<file path="src/rtl/count_disp_pkg.sv">
// Shared constants and types for the count_display block.
// Segment codes are gfedcba, active-high.
package count_disp_pkg;

    localparam logic [6:0] SEG_0     = 7'b0111111;
    localparam logic [6:0] SEG_1     = 7'b0000110;
    localparam logic [6:0] SEG_2     = 7'b1011011;
    localparam logic [6:0] SEG_3     = 7'b1001111;
    localparam logic [6:0] SEG_4     = 7'b1100110;
    localparam logic [6:0] SEG_5     = 7'b1101101;
    localparam logic [6:0] SEG_6     = 7'b1111101;
    localparam logic [6:0] SEG_7     = 7'b0000111;
    localparam logic [6:0] SEG_8     = 7'b1111111;
    localparam logic [6:0] SEG_9     = 7'b1101111;
    localparam logic [6:0] SEG_BLANK = 7'b0000000;

    localparam logic [3:0] BCD_TEN   = 4'd10;
    localparam logic [3:0] CNT_MAX   = 4'd15;

    typedef enum logic {
        DIG_ONES = 1'b0,
        DIG_TENS = 1'b1
    } mux_state_e;

    function automatic logic [6:0] seg_code(input logic [3:0] d);
        logic [6:0] s;
        case (d)
            4'd0:    s = SEG_0;
            4'd1:    s = SEG_1;
            4'd2:    s = SEG_2;
            4'd3:    s = SEG_3;
            4'd4:    s = SEG_4;
            4'd5:    s = SEG_5;
            4'd6:    s = SEG_6;
            4'd7:    s = SEG_7;
            4'd8:    s = SEG_8;
            4'd9:    s = SEG_9;
            default: s = SEG_BLANK;
        endcase
        return s;
    endfunction

endpackage

</file>
<file path="src/rtl/count_display_seg7_encode.sv">
// Combinational BCD digit to 7-segment encoder.
// Non-decimal codes 10..15 drive a dark digit.
module seg7_encode
    import count_disp_pkg::*;
(
    input  logic [3:0] digit_i,
    output logic [6:0] seg_o
);

    assign seg_o = seg_code(digit_i);

endmodule

</file>
<file path="src/rtl/count_display.sv">
// Two-digit multiplexed 7-segment display of a 4-bit count with wrap detection.
// Define LEAD_ZERO_BLANK_EN to darken a leading zero in the tens digit.
module count_display
    import count_disp_pkg::*;
#(
    parameter int REFRESH_DIV = 1000,
    parameter int WRAP_W      = 8
) (
    input  logic              clk,
    input  logic              rst,
    input  logic [3:0]        cnt_in,
    output logic [6:0]        seg,
    output logic [1:0]        an,
    output logic              wrap_pulse,
    output logic [WRAP_W-1:0] wrap_cnt
);

    localparam int REF_W = (REFRESH_DIV > 1) ? $clog2(REFRESH_DIV) : 1;
    localparam logic [REF_W-1:0] REF_LAST = REF_W'(REFRESH_DIV - 1);

    logic [3:0]        cnt_q;
    logic [3:0]        cnt_prev_q;
    logic              tens_q;
    logic              tens_d;
    logic [3:0]        ones_q;
    logic [3:0]        ones_d;
    mux_state_e        state_q;
    mux_state_e        state_d;
    logic [REF_W-1:0]  refresh_q;
    logic [REF_W-1:0]  refresh_d;
    logic [6:0]        seg_q;
    logic [6:0]        seg_d;
    logic [1:0]        an_q;
    logic [1:0]        an_d;
    logic              wrap_pulse_q;
    logic [WRAP_W-1:0] wrap_cnt_q;
    logic [WRAP_W-1:0] wrap_cnt_d;
    logic              wrap_hit;
    logic [3:0]        digit;
    logic              blank;
    logic [6:0]        enc_seg;

    // Decimal split uses the freshly compared tens, not last cycle's.
    always_comb begin
        tens_d = (cnt_q >= BCD_TEN);
        ones_d = tens_d ? (cnt_q - BCD_TEN) : cnt_q;
    end

    always_comb begin
        state_d   = state_q;
        refresh_d = refresh_q + 1'b1;
        if (refresh_q == REF_LAST) begin
            refresh_d = '0;
            state_d   = (state_q == DIG_ONES) ? DIG_TENS : DIG_ONES;
        end
    end

    always_comb begin
        digit = ones_q;
        blank = 1'b0;
        an_d  = 2'b01;
        unique case (state_q)
            DIG_ONES: begin
                digit = ones_q;
                an_d  = 2'b01;
            end
            DIG_TENS: begin
                digit = {3'b000, tens_q};
                an_d  = 2'b10;
`ifdef LEAD_ZERO_BLANK_EN
                blank = ~tens_q;
`else
                blank = 1'b0;
`endif
            end
        endcase
    end

    seg7_encode u_enc (
        .digit_i (digit),
        .seg_o   (enc_seg)
    );

    always_comb begin
        seg_d      = blank ? SEG_BLANK : enc_seg;
        wrap_hit   = (cnt_prev_q == CNT_MAX) && (cnt_q == 4'd0);
        wrap_cnt_d = wrap_cnt_q;
        if (wrap_hit) begin
            wrap_cnt_d = wrap_cnt_q + 1'b1;
        end
    end

    always_ff @(posedge clk or negedge rst) begin
        if (!rst) begin
            cnt_q        <= 4'd0;
            cnt_prev_q   <= 4'd0;
            tens_q       <= 1'b0;
            ones_q       <= 4'd0;
            state_q      <= DIG_ONES;
            refresh_q    <= '0;
            seg_q        <= SEG_BLANK;
            an_q         <= 2'b00;
            wrap_pulse_q <= 1'b0;
            wrap_cnt_q   <= '0;
        end else begin
            cnt_q        <= cnt_in;
            cnt_prev_q   <= cnt_q;
            tens_q       <= tens_d;
            ones_q       <= ones_d;
            state_q      <= state_d;
            refresh_q    <= refresh_d;
            seg_q        <= seg_d;
            an_q         <= an_d;
            wrap_pulse_q <= wrap_hit;
            wrap_cnt_q   <= wrap_cnt_d;
        end
    end

    assign seg        = seg_q;
    assign an         = an_q;
    assign wrap_pulse = wrap_pulse_q;
    assign wrap_cnt   = wrap_cnt_q;

endmodule

</file>
<file path="config.mk">
export PLATFORM = ihp-sg13g2
export DESIGN_NAME = count_display
export DESIGN_NICKNAME = d
export VERILOG_FILES = /design/src/rtl/count_disp_pkg.sv /design/src/rtl/count_display_seg7_encode.sv /design/src/rtl/count_display.sv
export SDC_FILE = /design/constraint.sdc
export NUM_CORES = 1
export LEC_CHECK = 0
export BUFFER_PORTS_ARGS = -buffer_cell sg13g2_buf_2
export CORE_MARGIN = 18
export CORE_UTILIZATION = 55
export DETAILED_ROUTE_END_ITERATION = 16
export MAX_ROUTING_LAYER = Metal4
export PLACE_DENSITY = 0.76
export SETUP_SLACK_MARGIN = 0.15
export SYNTH_ARGS = -nofsm -noshare
export SYNTH_HDL_FRONTEND = slang
export SYNTH_HIERARCHICAL = 1
export SYNTH_SLANG_ARGS = --single-unit
</file>
<file path="constraint.sdc">
create_clock -name clk -period 1.2 [get_ports clk]
set_input_delay 0.18 -clock clk [delete_from_list [all_inputs] [get_ports clk]]
set_output_delay 0.18 -clock clk [all_outputs]
set_load 0.005 [all_outputs]
</file>
After elaboration in Yosys (flattened, before gate mapping)
Memory sizes are Yosys's and may differ from the RTL's. A register that Yosys moved wholly into a read port is not among the register bits.
Index checks and enable logic that the tools add are counted.
Widths: inputs -> output; s select.
{"block": "classes", "n_addsub": 3, "mux": 5, "shifts": 0, "eq_ne": 2, "div": 0, "n_bitwise": 1, "multipliers": 0, "order_cmp": 1, "reduce_logical": 3}
{"operator": "$add 10x1->10 const B", "n": 1}
{"operator": "$eq 10x10->1 const B", "n": 1}
{"operator": "$mux 10", "n": 1}
{"operator": "$add 8x1->8 const B", "n": 1}
{"operator": "$pmux 4 s2", "n": 1}
{"operator": "$eq 4x4->1 const B", "n": 1}
{"operator": "$ge 4x4->1 const B", "n": 1}
{"operator": "$logic_not 4->1", "n": 1}
{"operator": "$mux 4", "n": 1}
{"operator": "$pmux 2 s2", "n": 1}
{"operator": "$sub 4x4->4 const B", "n": 1}
{"operator": "$logic_and 1x1->1", "n": 1}
{"operator": "$logic_not 1->1", "n": 1}
{"operator": "$mux 1", "n": 1}
{"operator": "$not 1->1", "n": 1}
{"block": "word_totals", "wordCells": 25, "latchBits": 0, "n_memories": 1, "input_bits": 6, "rom_bits": 112, "out_inout_bits": 18, "regBits": 35, "mem_bits_rw": 0}
{"name": "(no name shown)", "depth": 16, "word_bits": 7, "rd": 1, "rd_ports_with_merged_regs": 1, "write_ports": 0, "line": "count_disp_pkg.sv:27", "source": "case (d)"}

Logic depth before layout (Yosys ltp)
Gate-level depths: netlist of run 1.
{"block": "depth", "word_depth": 2, "depth_mapped": 5, "depth_no_buf": 4}

By module
The synthesis of run 1 kept the hierarchy.
{"module": "count_display", "seq_area_each_um2": 2008.5, "area_per_inst_um2": 2810.5, "cells_each": 115, "instances": 1}
{"module": "seg7_encode", "seq_area_each_um2": 0.0, "area_per_inst_um2": 244.9, "cells_each": 24, "instances": 1}

Worst setup path before layout of run 1
OpenSTA, ideal clock, no wires.
{"block": "synth_path", "path_type": "register to register", "start": "reg cnt_q[3]", "end": "reg wrap_cnt_q[3] (netlist: wrap_cnt[3])", "setup_ps": 123, "path_stages_with_launch": 6, "period_less_slack_ps": 895, "n_path_buf": 1, "required_ps": 1077, "path_slack_ps": 305, "t_arrival_ps": 772, "cell_sequence": "dfrbpq_1 nor4_2 nor2b_2 buf_8 nand4_1 xnor2_1"}
{"block": "synth_via", "elab_chain_cells": 2}
{"element": "start: declaration", "line": "count_display.sv:21", "source": "logic [3:0] cnt_q;"}
{"element": "start signal: assignment", "line": "count_display.sv:106", "source": "cnt_q <= cnt_in;"}
{"element": "$logic_not 4->1", "line": "count_display.sv:86", "source": "wrap_hit = (cnt_prev_q == CNT_MAX) && (cnt_q == 4'd0);"}
{"element": "$logic_and 1x1->1", "line": "count_display.sv:86"}
{"element": "via wrap_hit", "line": "count_display.sv:38", "source": "logic wrap_hit;"}
{"element": "end signal: assignment", "line": "count_display.sv:115", "source": "wrap_cnt_q <= wrap_cnt_d;"}
{"element": "end: declaration", "line": "count_display.sv:36", "source": "logic [WRAP_W-1:0] wrap_cnt_q;"}
The timed path passes the listed nets, and every way through them passes these cells.
A chain may end at the register's enable or synchronous reset.

Worst setup path after layout of run 1
{"block": "layout_path", "start": "reg cnt_q[1]", "end": "reg wrap_cnt_q[3] (netlist: wrap_cnt[3])"}
{"block": "layout_via", "elab_chain_cells": 2}
{"element": "$logic_not 4->1", "line": "count_display.sv:86"}
{"element": "$logic_and 1x1->1", "line": "count_display.sv:86"}
No other way between the ends.

==> key figures, run 1 <==
Setup path
  • Kind of cell adding the most delay to the critical path: simple AND/OR/NAND/NOR gates
  • Worst Path Buf+Inv: 1
  • CP max-delay cell: sg13g2_dfrbpq_2
  • Total number of cells along the worst setup path: 5
  • Count of cells along the worst register-to-register path: 5
  • Kind of capture point of the worst setup path: flip-flop
  • Crit Path Max Fanout: 5
  • CP startpoint kind: flip-flop
  • Critical path class: flip-flop to flip-flop
  • Worst path max stage delay: 0.21 ns
  • Required time worst endpoint: 1.30 ns
  • FF-to-FF setup slack: 0.20 ns
  • Critical Path AT: 1.11 ns
  • Cell-by-cell trace of the critical path: nor4_2 > nor2b_2 > buf_2 > nand4_1 > xnor2_1

Floorplanning
  • Die outline width: 110.5 µm
  • Die height: 110.5 µm
  • Floorplan core area: 5309 µm²
  • Number of placement rows: 19
  • Initial standard-cell utilization of the core: 57.55%
  • Die footprint: 12,220 µm²
  • Number of tap cells added at floorplan: 0
  • Top-level port count: 24

Detailed routing
  • DRC violation count after routing: 0
  • Routed vias/inst: 6.005
  • Routed Antenna Nets: 0
  • Total routed wirelength: 4308 µm
  • Total number of vias: 1,135
  • Routed length per placed instance: 22.79 µm
  • Detailed router's first-iteration violation count: 62
  • Router iterations before antenna repair: 4

Place
  • Number of port buffers: 23
  • Routability Congestion: 0.5887
  • DP Wirelength: 2984 µm
  • Dpl ws: 0.1687 ns

Status
  • Outcome: finished clean

Power
  • Worst vdd ir: 4.934 mV
  • Leakage component of the power: 135.0 nW
  • Total power density per cell area: 738.2 nW/µm²

Finish
  • Layout overhead on the synthesized area: 14.67%
  • # diodes: 0
  • Area of the multi-input gates: 970.7 µm²
  • Storage element area: 2018 µm²
  • Number of nets in the final layout: 190
  • Fill cell count: 242
  • Proportion of layout cells with a drive suffix above 1: 25.40%

Global routing
  • Combined global-route utilization of all metal layers: 7.304%
  • Metal4 layer usage reported by global route: 0%
  • Via count of the first global-routing pass: 1,102
  • Grt peak-use layer: Metal2
  • First-pass GRT wire length: 6840 µm
  • Overall overflow remaining after global route: 0
  • Initial antenna violation count: 0
  • Pin count of the biggest net entering global routing: 9
  • Routing usage on Metal3: 8.191%
  • Metal2 Usage GRT: 13.42%

Logic synthesis
  • Library cell with the largest summed area after synthesis: sg13g2_dfrbpq_1
  • Fraction of synthesized cell area taken by the top area cell type: 65.74%
  • Cell variety after synth: 26
  • Synth warnings: 4
  • Netlist area before placement: 3055 µm²
  • Number of synthesized register bits: 41
  • Share of the yosys chip area belonging to registers: 65.74%
  • Average size of a mapped cell: 21.98 µm²
  • Post-Synthesis Net Count: 145
  • Largest cells by area after synthesis: sg13g2_dfrbpq_1 66%, sg13g2_xnor2_1 5.7%, sg13g2_nand2b_1 2.7%
  • Top cells by instance count after synthesis: 41 x sg13g2_dfrbpq_1, 12 x sg13g2_xnor2_1, 9 x sg13g2_nand2b_1
  • Top_reg_cell synth: sg13g2_dfrbpq_1
  • Instance count of the mapped netlist: 139
  • Most numerous cell in the Yosys netlist: sg13g2_dfrbpq_1

Clock tree
  • Count of hold-fix buffers inserted at cts: 0
  • Maximum root-to-sink buffer count: 2
  • Sink Count: 41
  • Clk Tree Root Cell: sg13g2_buf_4
  • Inserted Clock Buffers: 9
  • Worst-Skew Late Latency: 0.23 ns
  • CTS clk-pin slew, worst paths: 0.04 ns
  • CTS tree: done
  • Level count of the clock H-tree: 3

Timing
  • Number of endpoints failing setup at the final stage: 0
  • Max-slew violation count: 0
  • Count of final hold-check violations: 0
  • Worst Tran Pin Value: 0.2217 ns
  • Number of max-fanout violations in the final report: 0
  • Crit share post-route: 83.48%
  • Remaining max-slew budget at the tightest pin: 91.16%
  • Unrepaired setup endpoints after global routing: true
  • Final TNS setup: 0 ns
  • Final worst-path setup slack: 0.1983 ns
  • Minimum clock period: 1.002 ns
  • Worst clock skew: 0.005304 ns
  • Max frequency: 0.9983 GHz

Hold path
  • Class of the most critical hold timing path: input port to flip-flop
  • Number of cells on the worst hold path: 1

Job
  • Number of max-cap violations: 0
[layout by cell type, fill, tap and decap left out, types with 3 or more instances in the layout]
cell type and n:
sg13g2_a21oi_1 3, sg13g2_xnor2_1 12, sg13g2_inv_1 12, sg13g2_buf_1 9, sg13g2_o21ai_1 5, sg13g2_and2_1 6, sg13g2_buf_2 28, sg13g2_xor2_1 3
sg13g2_dfrbpq_2 5, sg13g2_nand4_1 7, sg13g2_nor2b_2 3, sg13g2_dfrbpq_1 36, sg13g2_nor2b_1 5, sg13g2_nand2b_1 9, sg13g2_nand2_1 7, sg13g2_nand3_1 5
sg13g2_buf_4 9, sg13g2_nor2_1 6
[logic make-up (layout without fill, tap and decap cells)]
| group | after synthesis | count (layout) | synth area share, % |
|---|---|---|---|
| AND/OR/NAND/NOR | 60 | 60 | 18.77 |
| flip-flops | 41 | 41 | 65.74 |
| multiplexers | 1 | 1 | 0.5938 |
| AO/OA/AOI/OAI | 14 | 14 | 4.867 |
| XOR/XNOR | 15 | 15 | 7.126 |
| buffers and inverters | 8 | 58 | 2.910 |
[sequential cells by signal, summed over array words and instances, names as in the netlist]
| signal | flops |
|---|---|
| refresh_q | 10 |
| wrap_cnt | 8 |
| state_q | 1 |
| cnt_q | 4 |
| cnt_prev_q | 3 |
| an | 2 |
| seg | 7 |
| tens_q | 1 |
| wrap_pulse | 1 |
| ones_q | 4 |
[per-stage QoR]
stage	util, %	instances	hold slack (ns)	power, mW	instance area (µm²)
5_1_grt	65.99	189	0.007466	2.675	3504
2_1_floorplan	-	139	0.2015	1.941	3055
3_5_place_dp	61.93	170	0.2146	2.000	3288
6_report	65.99	189	0.04037	2.586	3504
3_3_place_gp	61.93	170	0.2144	1.994	3288
4_1_cts	65.11	186	0.02865	2.601	3456
[path summary, 6_finish.rpt]
kind                                         start                       to
worst max register to register  cnt_q[1]$_DFF_PN0_  wrap_cnt[3]$_DFFE_PN0P_
max in group asynchronous                      rst      ones_q[1]$_DFF_PN0_
worst min-delay path                     cnt_in[1]       cnt_q[1]$_DFF_PN0_
worst min register to register  cnt_q[0]$_DFF_PN0_      ones_q[0]$_DFF_PN0_
worst max-delay path            cnt_q[1]$_DFF_PN0_  wrap_cnt[3]$_DFFE_PN0P_
min in group asynchronous                      rst   refresh_q[2]$_DFF_PN0_
[final cells by class]
type                    count  share of cell area, %
flip-flops and latches     41                  57.59
inverters                   5                 0.7768
clock inverters             7                  1.088
repair buffers             37                  9.114
multi-input cells          90                  27.71
clock buffers               9                  3.729
[worst register-to-register path, delay by kind of cell (launching register included)]
family | cells | stage delay [ns]
buffers and inverters | 1 | 0.11
XOR/XNOR | 1 | 0.11
flip-flops | 1 | 0.21
AND/OR/NAND/NOR | 3 | 0.45
[what timing repair did]
action	in CTS	in global routing
setup buffers	0	3
gates resized for setup	0	11
endpoints found under the hold margin	0	0
setup endpoints to repair	0	6
[routing by layer]
metal,up-vias,routed length (µm)
Metal5,-,0
Metal2,518,2285
Metal1,597,-
Metal3,20,1926
Metal4,0,97
[power by group]
part | internal [mW] | switching [mW] | total [mW]
clock network | 0.293 | 0.308 | 0.600
logic | 0.0493 | 0.0543 | 0.104
registers | 1.87 | 0.0164 | 1.88
total | 2.21 | 0.378 | 2.59
No activity file was read; power rests on OpenSTA's default activity.
==> run 2: changes to the inputs <==
Clock period 1.2 ns to 1 ns, I/O delays scaled along.
==> run 2 against run 1 <==
Non-clock buffer count grew 40. Critical endpoint is now wrap_cnt[7]$_DFFE_PN0P_. Sequential share of layout area down 7.0 points. Combinational power increased by 85%. Critical path depth down 1. Power increased by 22%.
==> key figures, run 2 (synthesized netlist as in run 1, its figures left out) <==
Status
  • Outcome: finished clean

Setup path
  • Required time worst endpoint: 1.10 ns (-0.20 ns)
  • Critical path class: flip-flop to flip-flop
  • Kind of capture point of the worst setup path: flip-flop
  • Critical Path AT: 1.08 ns (-0.03 ns)
  • Worst path max stage delay: 0.22 ns (about the same)
  • Worst Path Buf+Inv: 0 (-1)
  • CP max-delay cell: sg13g2_nor2b_2
  • Kind of cell adding the most delay to the critical path: simple AND/OR/NAND/NOR gates
  • CP startpoint kind: flip-flop
  • Crit Path Max Fanout: 7 (+2)
  • Cell-by-cell trace of the critical path: nor4_2 > nor2b_2 > nand4_1 > xnor2_1

Clock tree
  • Sink Count: 41 (unchanged)
  • Maximum root-to-sink buffer count: 2 (unchanged)
  • CTS clk-pin slew, worst paths: 0.04 ns (about the same)
  • CTS tree: done
  • Worst-Skew Late Latency: 0.22 ns (about the same)
  • Inserted Clock Buffers: 9 (unchanged)
  • Level count of the clock H-tree: 3 (unchanged)
  • Clk Tree Root Cell: sg13g2_buf_4

Finish
  • Post-route design area: 3992 µm² (+14%)
  • Register with the most flip-flops: refresh_q
  • Max reg flops: 10 (unchanged)
  • # diodes: 0 (unchanged)
  • Most common cell after layout, fill and taps aside: sg13g2_buf_1
  • Proportion of layout cells with a drive suffix above 1: 31.44% (+6.0 points)
  • Layout overhead on the synthesized area: 30.64%
  • Most frequent cells in the layout: 39 x sg13g2_buf_1, 34 x sg13g2_dfrbpq_1, 28 x sg13g2_buf_2
  • Core occupancy in the finished layout: 75.19% (+9.2 points)
  • Number of nets in the final layout: 230 (+21%)

Place
  • Routability Congestion: 0.5880 (-0.12%)
  • Total placed instance area: 3358 µm² (+2.2%)
  • Dpl ws: 0.01996 ns (-0.1488 ns)
  • DP Wirelength: 3357 µm (+12%)
  • Number of port buffers: 23 (unchanged)

Timing
  • Crit share post-route: 98.01% (+15 points)
  • Number of max-fanout violations in the final report: 0 (unchanged)
  • Final worst-path setup slack: 0.01991 ns (-0.1784 ns)
  • Worst hold-check slack: 0.2426 ns (+0.2022 ns)
  • Unrepaired setup endpoints after global routing: true
  • Worst Tran Pin Value: 0.2005 ns (-0.02118 ns)
  • Worst clock skew: 0.005236 ns (-0.00006890 ns)
  • Minimum clock period: 0.9801 ns (-0.02161 ns)
  • Remaining max-slew budget at the tightest pin: 92.00% (+0.84 points)
  • Max-slew violation count: 0 (unchanged)
  • Max frequency: 1.020 GHz (+2.2%)
  • Number of endpoints failing setup at the final stage: 0 (unchanged)
  • Count of final hold-check violations: 0 (unchanged)

Detailed routing
  • Router iterations before antenna repair: 4 (unchanged)
  • Routed length per placed instance: 24.22 µm (+6.3%)
  • Total number of vias: 1,338 (+18%)
  • WL Metal3: 2103 µm (+9.2%)
  • Routed Antenna Nets: 0 (unchanged)
  • DRC violation count after routing: 0 (unchanged)
  • Wire length on Metal2: 2994 µm (+31%)
  • Routed vias/inst: 5.843 (-2.7%)
  • Total routed wirelength: 5547 µm (+29%)
  • Detailed router's first-iteration violation count: 118 (+90%)
  • Detail Route Metal4 WL: 449 µm (+360%)

Global routing
  • Pin count of the biggest net entering global routing: 9 (unchanged)
  • Via count of the first global-routing pass: 1,215 (+10%)
  • Routing usage on Metal3: 8.191% (unchanged)
  • First-pass GRT wire length: 7740 µm (+13%)
  • Combined global-route utilization of all metal layers: 8.168% (+0.86 points)
  • Metal4 layer usage reported by global route: 0.1583% (+0.16 points)
  • Grt peak-use layer: Metal2
  • Metal2 Usage GRT: 16.15% (+2.7 points)
  • Initial antenna violation count: 0 (unchanged)
  • Overall overflow remaining after global route: 0 (unchanged)

Floorplanning
  • Number of tap cells added at floorplan: 0 (unchanged)
  • Die footprint: 12,220 µm² (unchanged)
  • Top-level port count: 24 (unchanged)
  • Initial standard-cell utilization of the core: 57.55% (unchanged)
  • Floorplan core area: 5309 µm² (unchanged)
  • Die height: 110.5 µm (unchanged)
  • Number of placement rows: 19 (unchanged)
  • Die outline width: 110.5 µm (unchanged)

Hold path
  • Class of the most critical hold timing path: flip-flop to flip-flop

Power
  • Total power density per cell area: 793.1 nW/µm² (+7.4%)
  • Worst vdd ir: 4.203 mV (-15%)
  • Leakage component of the power: 115.3 nW (-15%)

Job
  • Number of max-cap violations: 0 (unchanged)
==> run 2: final timing paths <==
check / start / to / slack [ns] / cells past startpoint
max: cnt_q[3]$_DFF_PN0_ / wrap_cnt[7]$_DFFE_PN0P_ / 0.02 / 4
min: cnt_q[1]$_DFF_PN0_ / cnt_prev_q[1]$_DFF_PN0_ / 0.24 / 0
max reg2reg: cnt_q[3]$_DFF_PN0_ / wrap_cnt[7]$_DFFE_PN0P_ / 0.02 / 4
min reg2reg: cnt_q[1]$_DFF_PN0_ / cnt_prev_q[1]$_DFF_PN0_ / 0.24 / 0
max in group asynchronous: rst / ones_q[1]$_DFF_PN0_ / 0.57 / 2
min in group asynchronous: rst / wrap_cnt[5]$_DFFE_PN0P_ / 0.28 / 2
==> run 2: layout make-up <==
cell class                      instances  area [µm²]
Fill cell                             205        1317
Multi-Input combinational cell         90        1031
Inverter                                5       27.22
Timing Repair Buffer                   77       743.9
Clock inverter                          7       38.10
Sequential cell                        41        2021
Clock buffer                            9       130.6
==> run 2: per-layer routing <==
metal,share of wire [%],up-vias
Metal5,0,-
Metal4,8.1,0
Metal3,38,62
Metal2,54,594
Metal1,-,682
==> run 2: repair_timing <==
action,in CTS,in global routing
hold endpoints to repair,0,4
endpoints found under the setup margin,22,23
pin swaps,10,22
resized for setup,23,17
setup buffers,14,15
hold buffers,0,4
==> run 2: power by group <==
group,switching [mW],total [mW],internal [mW]
logic,0.0943,0.192,0.0972
clock network,0.372,0.724,0.351
registers,0.0126,2.25,2.24
total,0.479,3.17,2.69
==> run 2: worst register-to-register path, stage by stage (launching register included) <==
cell             delay, ns
sg13g2_dfrbpq_2       0.19
sg13g2_nor4_2         0.15
sg13g2_nor2b_2        0.22
sg13g2_nand4_1        0.17
sg13g2_xnor2_1        0.13
==> run 2: per-stage QoR <==
stage	cells	setup TNS, ns	power [mW]
6_report	229	0	3.166
3_3_place_gp	180	0	2.399
2_1_floorplan	139	0	2.331
3_5_place_dp	180	0	2.408
4_1_cts	210	0	3.138
5_1_grt	229	-0.1684	3.279
==> run 3: changes to the inputs <==
Settings changed: GPL_TIMING_DRIVEN set to 0.
==> run 3 against run 2 <==
The flow now finishes with violations (setup timing). Flip-flop and latch count unchanged. Via count down 3.6%. Sequential share of layout area up 0.11 points. Die area unchanged. Non-clock buffer count down 11. Fmax down 2.5%. Combinational power down 14%. Cell area down 0.14%. Worst setup slack worse by 0.025 ns. Critical path type unchanged.
==> key figures, run 3 (synthesized netlist as in run 1, its figures left out) <==
Floorplanning
  • Top-level port count: 24 (unchanged)
  • Die footprint: 12,220 µm² (unchanged)
  • Initial standard-cell utilization of the core: 57.55% (unchanged)
  • Number of placement rows: 19 (unchanged)
  • Die height: 110.5 µm (unchanged)
  • Floorplan core area: 5309 µm² (unchanged)
  • Die outline width: 110.5 µm (unchanged)
  • Number of tap cells added at floorplan: 0 (unchanged)

Finish
  • # diodes: 0 (unchanged)
  • Most frequent cells in the layout: 33 x sg13g2_dfrbpq_1, 30 x sg13g2_buf_2, 23 x sg13g2_buf_1
  • Number of cells in the finished layout apart from fillers: 218 (-4.8%)
  • Register with the most flip-flops: refresh_q
  • Layout overhead on the synthesized area: 30.46%
  • Fill cell count: 209 (+2.0%)
  • Most common cell after layout, fill and taps aside: sg13g2_dfrbpq_1
  • Proportion of layout cells with a drive suffix above 1: 33.94% (+2.5 points)
  • Max reg flops: 10 (unchanged)
  • Storage element area: 2023 µm² (about the same)
  • Area of the multi-input gates: 1016 µm² (-1.4%)
  • Number of nets in the final layout: 219 (-4.8%)

Power
  • Leakage component of the power: 116.5 nW (+1.0%)
  • Overall power: 3.134 mW (-0.99%)
  • Worst vdd ir: 6.785 mV (+61%)
  • Total power density per cell area: 786.3 nW/µm² (-0.85%)

Clock tree
  • CTS clk-pin slew, worst paths: 0.04 ns (about the same)
  • Inserted Clock Buffers: 9 (unchanged)
  • Clk Tree Root Cell: sg13g2_buf_4
  • Worst-Skew Late Latency: 0.22 ns (about the same)
  • Level count of the clock H-tree: 3 (unchanged)
  • CTS tree: done
  • Maximum root-to-sink buffer count: 2 (unchanged)
  • Sink Count: 41 (unchanged)

Global routing
  • First-pass GRT wire length: 7430 µm (-4.0%)
  • Initial antenna violation count: 0 (unchanged)
  • Combined global-route utilization of all metal layers: 7.848% (-0.32 points)
  • Overall overflow remaining after global route: 0 (unchanged)
  • Via count of the first global-routing pass: 1,225 (+0.82%)
  • Pin count of the biggest net entering global routing: 9 (unchanged)

Timing
  • Max frequency: 0.9949 GHz (-2.5%)
  • Number of max-fanout violations in the final report: 0 (unchanged)
  • Worst clock skew: 0.003522 ns (-0.001714 ns)
  • Worst Tran Pin Value: 0.2135 ns (+0.01303 ns)
  • Unrepaired setup endpoints after global routing: true
  • Remaining max-slew budget at the tightest pin: 91.48% (-0.52 points)
  • Number of endpoints failing setup at the final stage: 1 (+1)
  • Minimum clock period: 1.005 ns (+0.02505 ns)
  • Count of final hold-check violations: 0 (unchanged)
  • Crit share post-route: 100.5% (+2.5 points)
  • Final worst-path setup slack: -0.005144 ns (-0.02505 ns)
  • Max-slew violation count: 0 (unchanged)
  • Final TNS setup: -0.005144 ns (-0.005144 ns)

Setup path
  • Required time worst endpoint: 1.10 ns (about the same)
  • Critical path class: flip-flop to flip-flop
  • CP startpoint kind: flip-flop
  • Kind of capture point of the worst setup path: flip-flop
  • Crit Path Max Fanout: 7 (unchanged)
  • Critical Path AT: 1.10 ns (+0.02 ns)

Detailed routing
  • DRC violation count after routing: 0 (unchanged)
  • Router iterations before antenna repair: 4 (unchanged)
  • WL Metal3: 1987 µm (-5.5%)
  • Detail Route Metal4 WL: 244 µm (-46%)
  • Wire length on Metal2: 2610 µm (-13%)
  • Routed vias/inst: 5.917 (+1.3%)
  • Detailed router's first-iteration violation count: 84 (-29%)
  • Routed length per placed instance: 22.21 µm (-8.3%)
  • Total routed wirelength: 4841 µm (-13%)
  • Total number of vias: 1,290 (-3.6%)
  • Routed Antenna Nets: 0 (unchanged)

Place
  • Dpl ws: -0.1191 ns (-0.1390 ns)
  • DP Wirelength: 2978 µm (-11%)
  • Routability Congestion: 0.5848 (-0.54%)
  • Number of port buffers: 23 (unchanged)
  • Inst Count DP: 174 (-3.3%)

Job
  • Number of max-cap violations: 0 (unchanged)

Status
  • Outcome: finished, violations left
  • Failing checks: setup timing

Hold path
  • Class of the most critical hold timing path: flip-flop to flip-flop
==> run 3: cell count changes in the layout (fill, tap and decap cells not counted), sizes merged <==
cell	previous run	this run
buf	82	71
==> run 3: repair_timing <==
action	CTS	global route
hold buffers	0	4
setup buffers	16	8
setup endpoints to repair	23	23
pin swaps	13	10
gates resized for setup	23	20
endpoints found under the hold margin	0	4
==> run 3: power by group <==
part	internal, mW	switching, mW
clock network	0.351	0.357
logic	0.0875	0.0779
registers	2.24	0.0189
total	2.68	0.454
==> run 3: layer usage <==
| layer | global-route usage (%) | part of all wire, % |
|---|---|---|
| Metal5 | - | 0 |
| Metal2 | 15.12 | 54 |
| Metal3 | 8.073 | 41 |
| Metal4 | 0.2770 | 5.0 |
==> run 3: critical path, stage by stage, from the launching register on <==
cell             delay (ns)
sg13g2_dfrbpq_1        0.18
sg13g2_nor4_2          0.13
sg13g2_nor2b_2         0.15
sg13g2_buf_8           0.10
sg13g2_buf_16          0.07
sg13g2_buf_2           0.08
sg13g2_buf_8           0.07
sg13g2_xor2_1          0.10
==> run 3: cell type report <==
type,instances,share of cell area (%)
Inverter,5,0.6827
Sequential cell,41,50.75
Multi-Input combinational cell,90,25.49
Clock buffer,9,3.277
Clock inverter,7,0.9558
Buffer,3,1.775
Timing Repair Buffer,63,17.07
==> run 3: worst paths after layout <==
check / endpoint / startpoint / cells after the start / slack (ns)
max in group asynchronous: cnt_q[2]$_DFF_PN0_ / rst / 4 / 0.26
worst max register to register: wrap_cnt[0]$_DFFE_PN0P_ / cnt_q[0]$_DFF_PN0_ / 7 / -0.005
worst max-delay path: wrap_cnt[0]$_DFFE_PN0P_ / cnt_q[0]$_DFF_PN0_ / 7 / -0.005
min in group asynchronous: refresh_q[9]$_DFF_PN0_ / rst / 2 / 0.23
worst min register to register: ones_q[0]$_DFF_PN0_ / cnt_q[0]$_DFF_PN0_ / 0 / 0.22
worst min-delay path: ones_q[0]$_DFF_PN0_ / cnt_q[0]$_DFF_PN0_ / 0 / 0.22
==> run 3: through the flow <==
stage | area (µm²) | hold slack [ns] | util [%]
after floorplan | 3068 | 0.1821 | -
after global placement | 3277 | 0.2067 | 61.72
after detailed placement | 3364 | 0.2108 | 63.36
after CTS | 3761 | 0.004793 | 70.85
after global routing | 3986 | 0.2219 | 75.09
final | 3986 | 0.2204 | 75.09
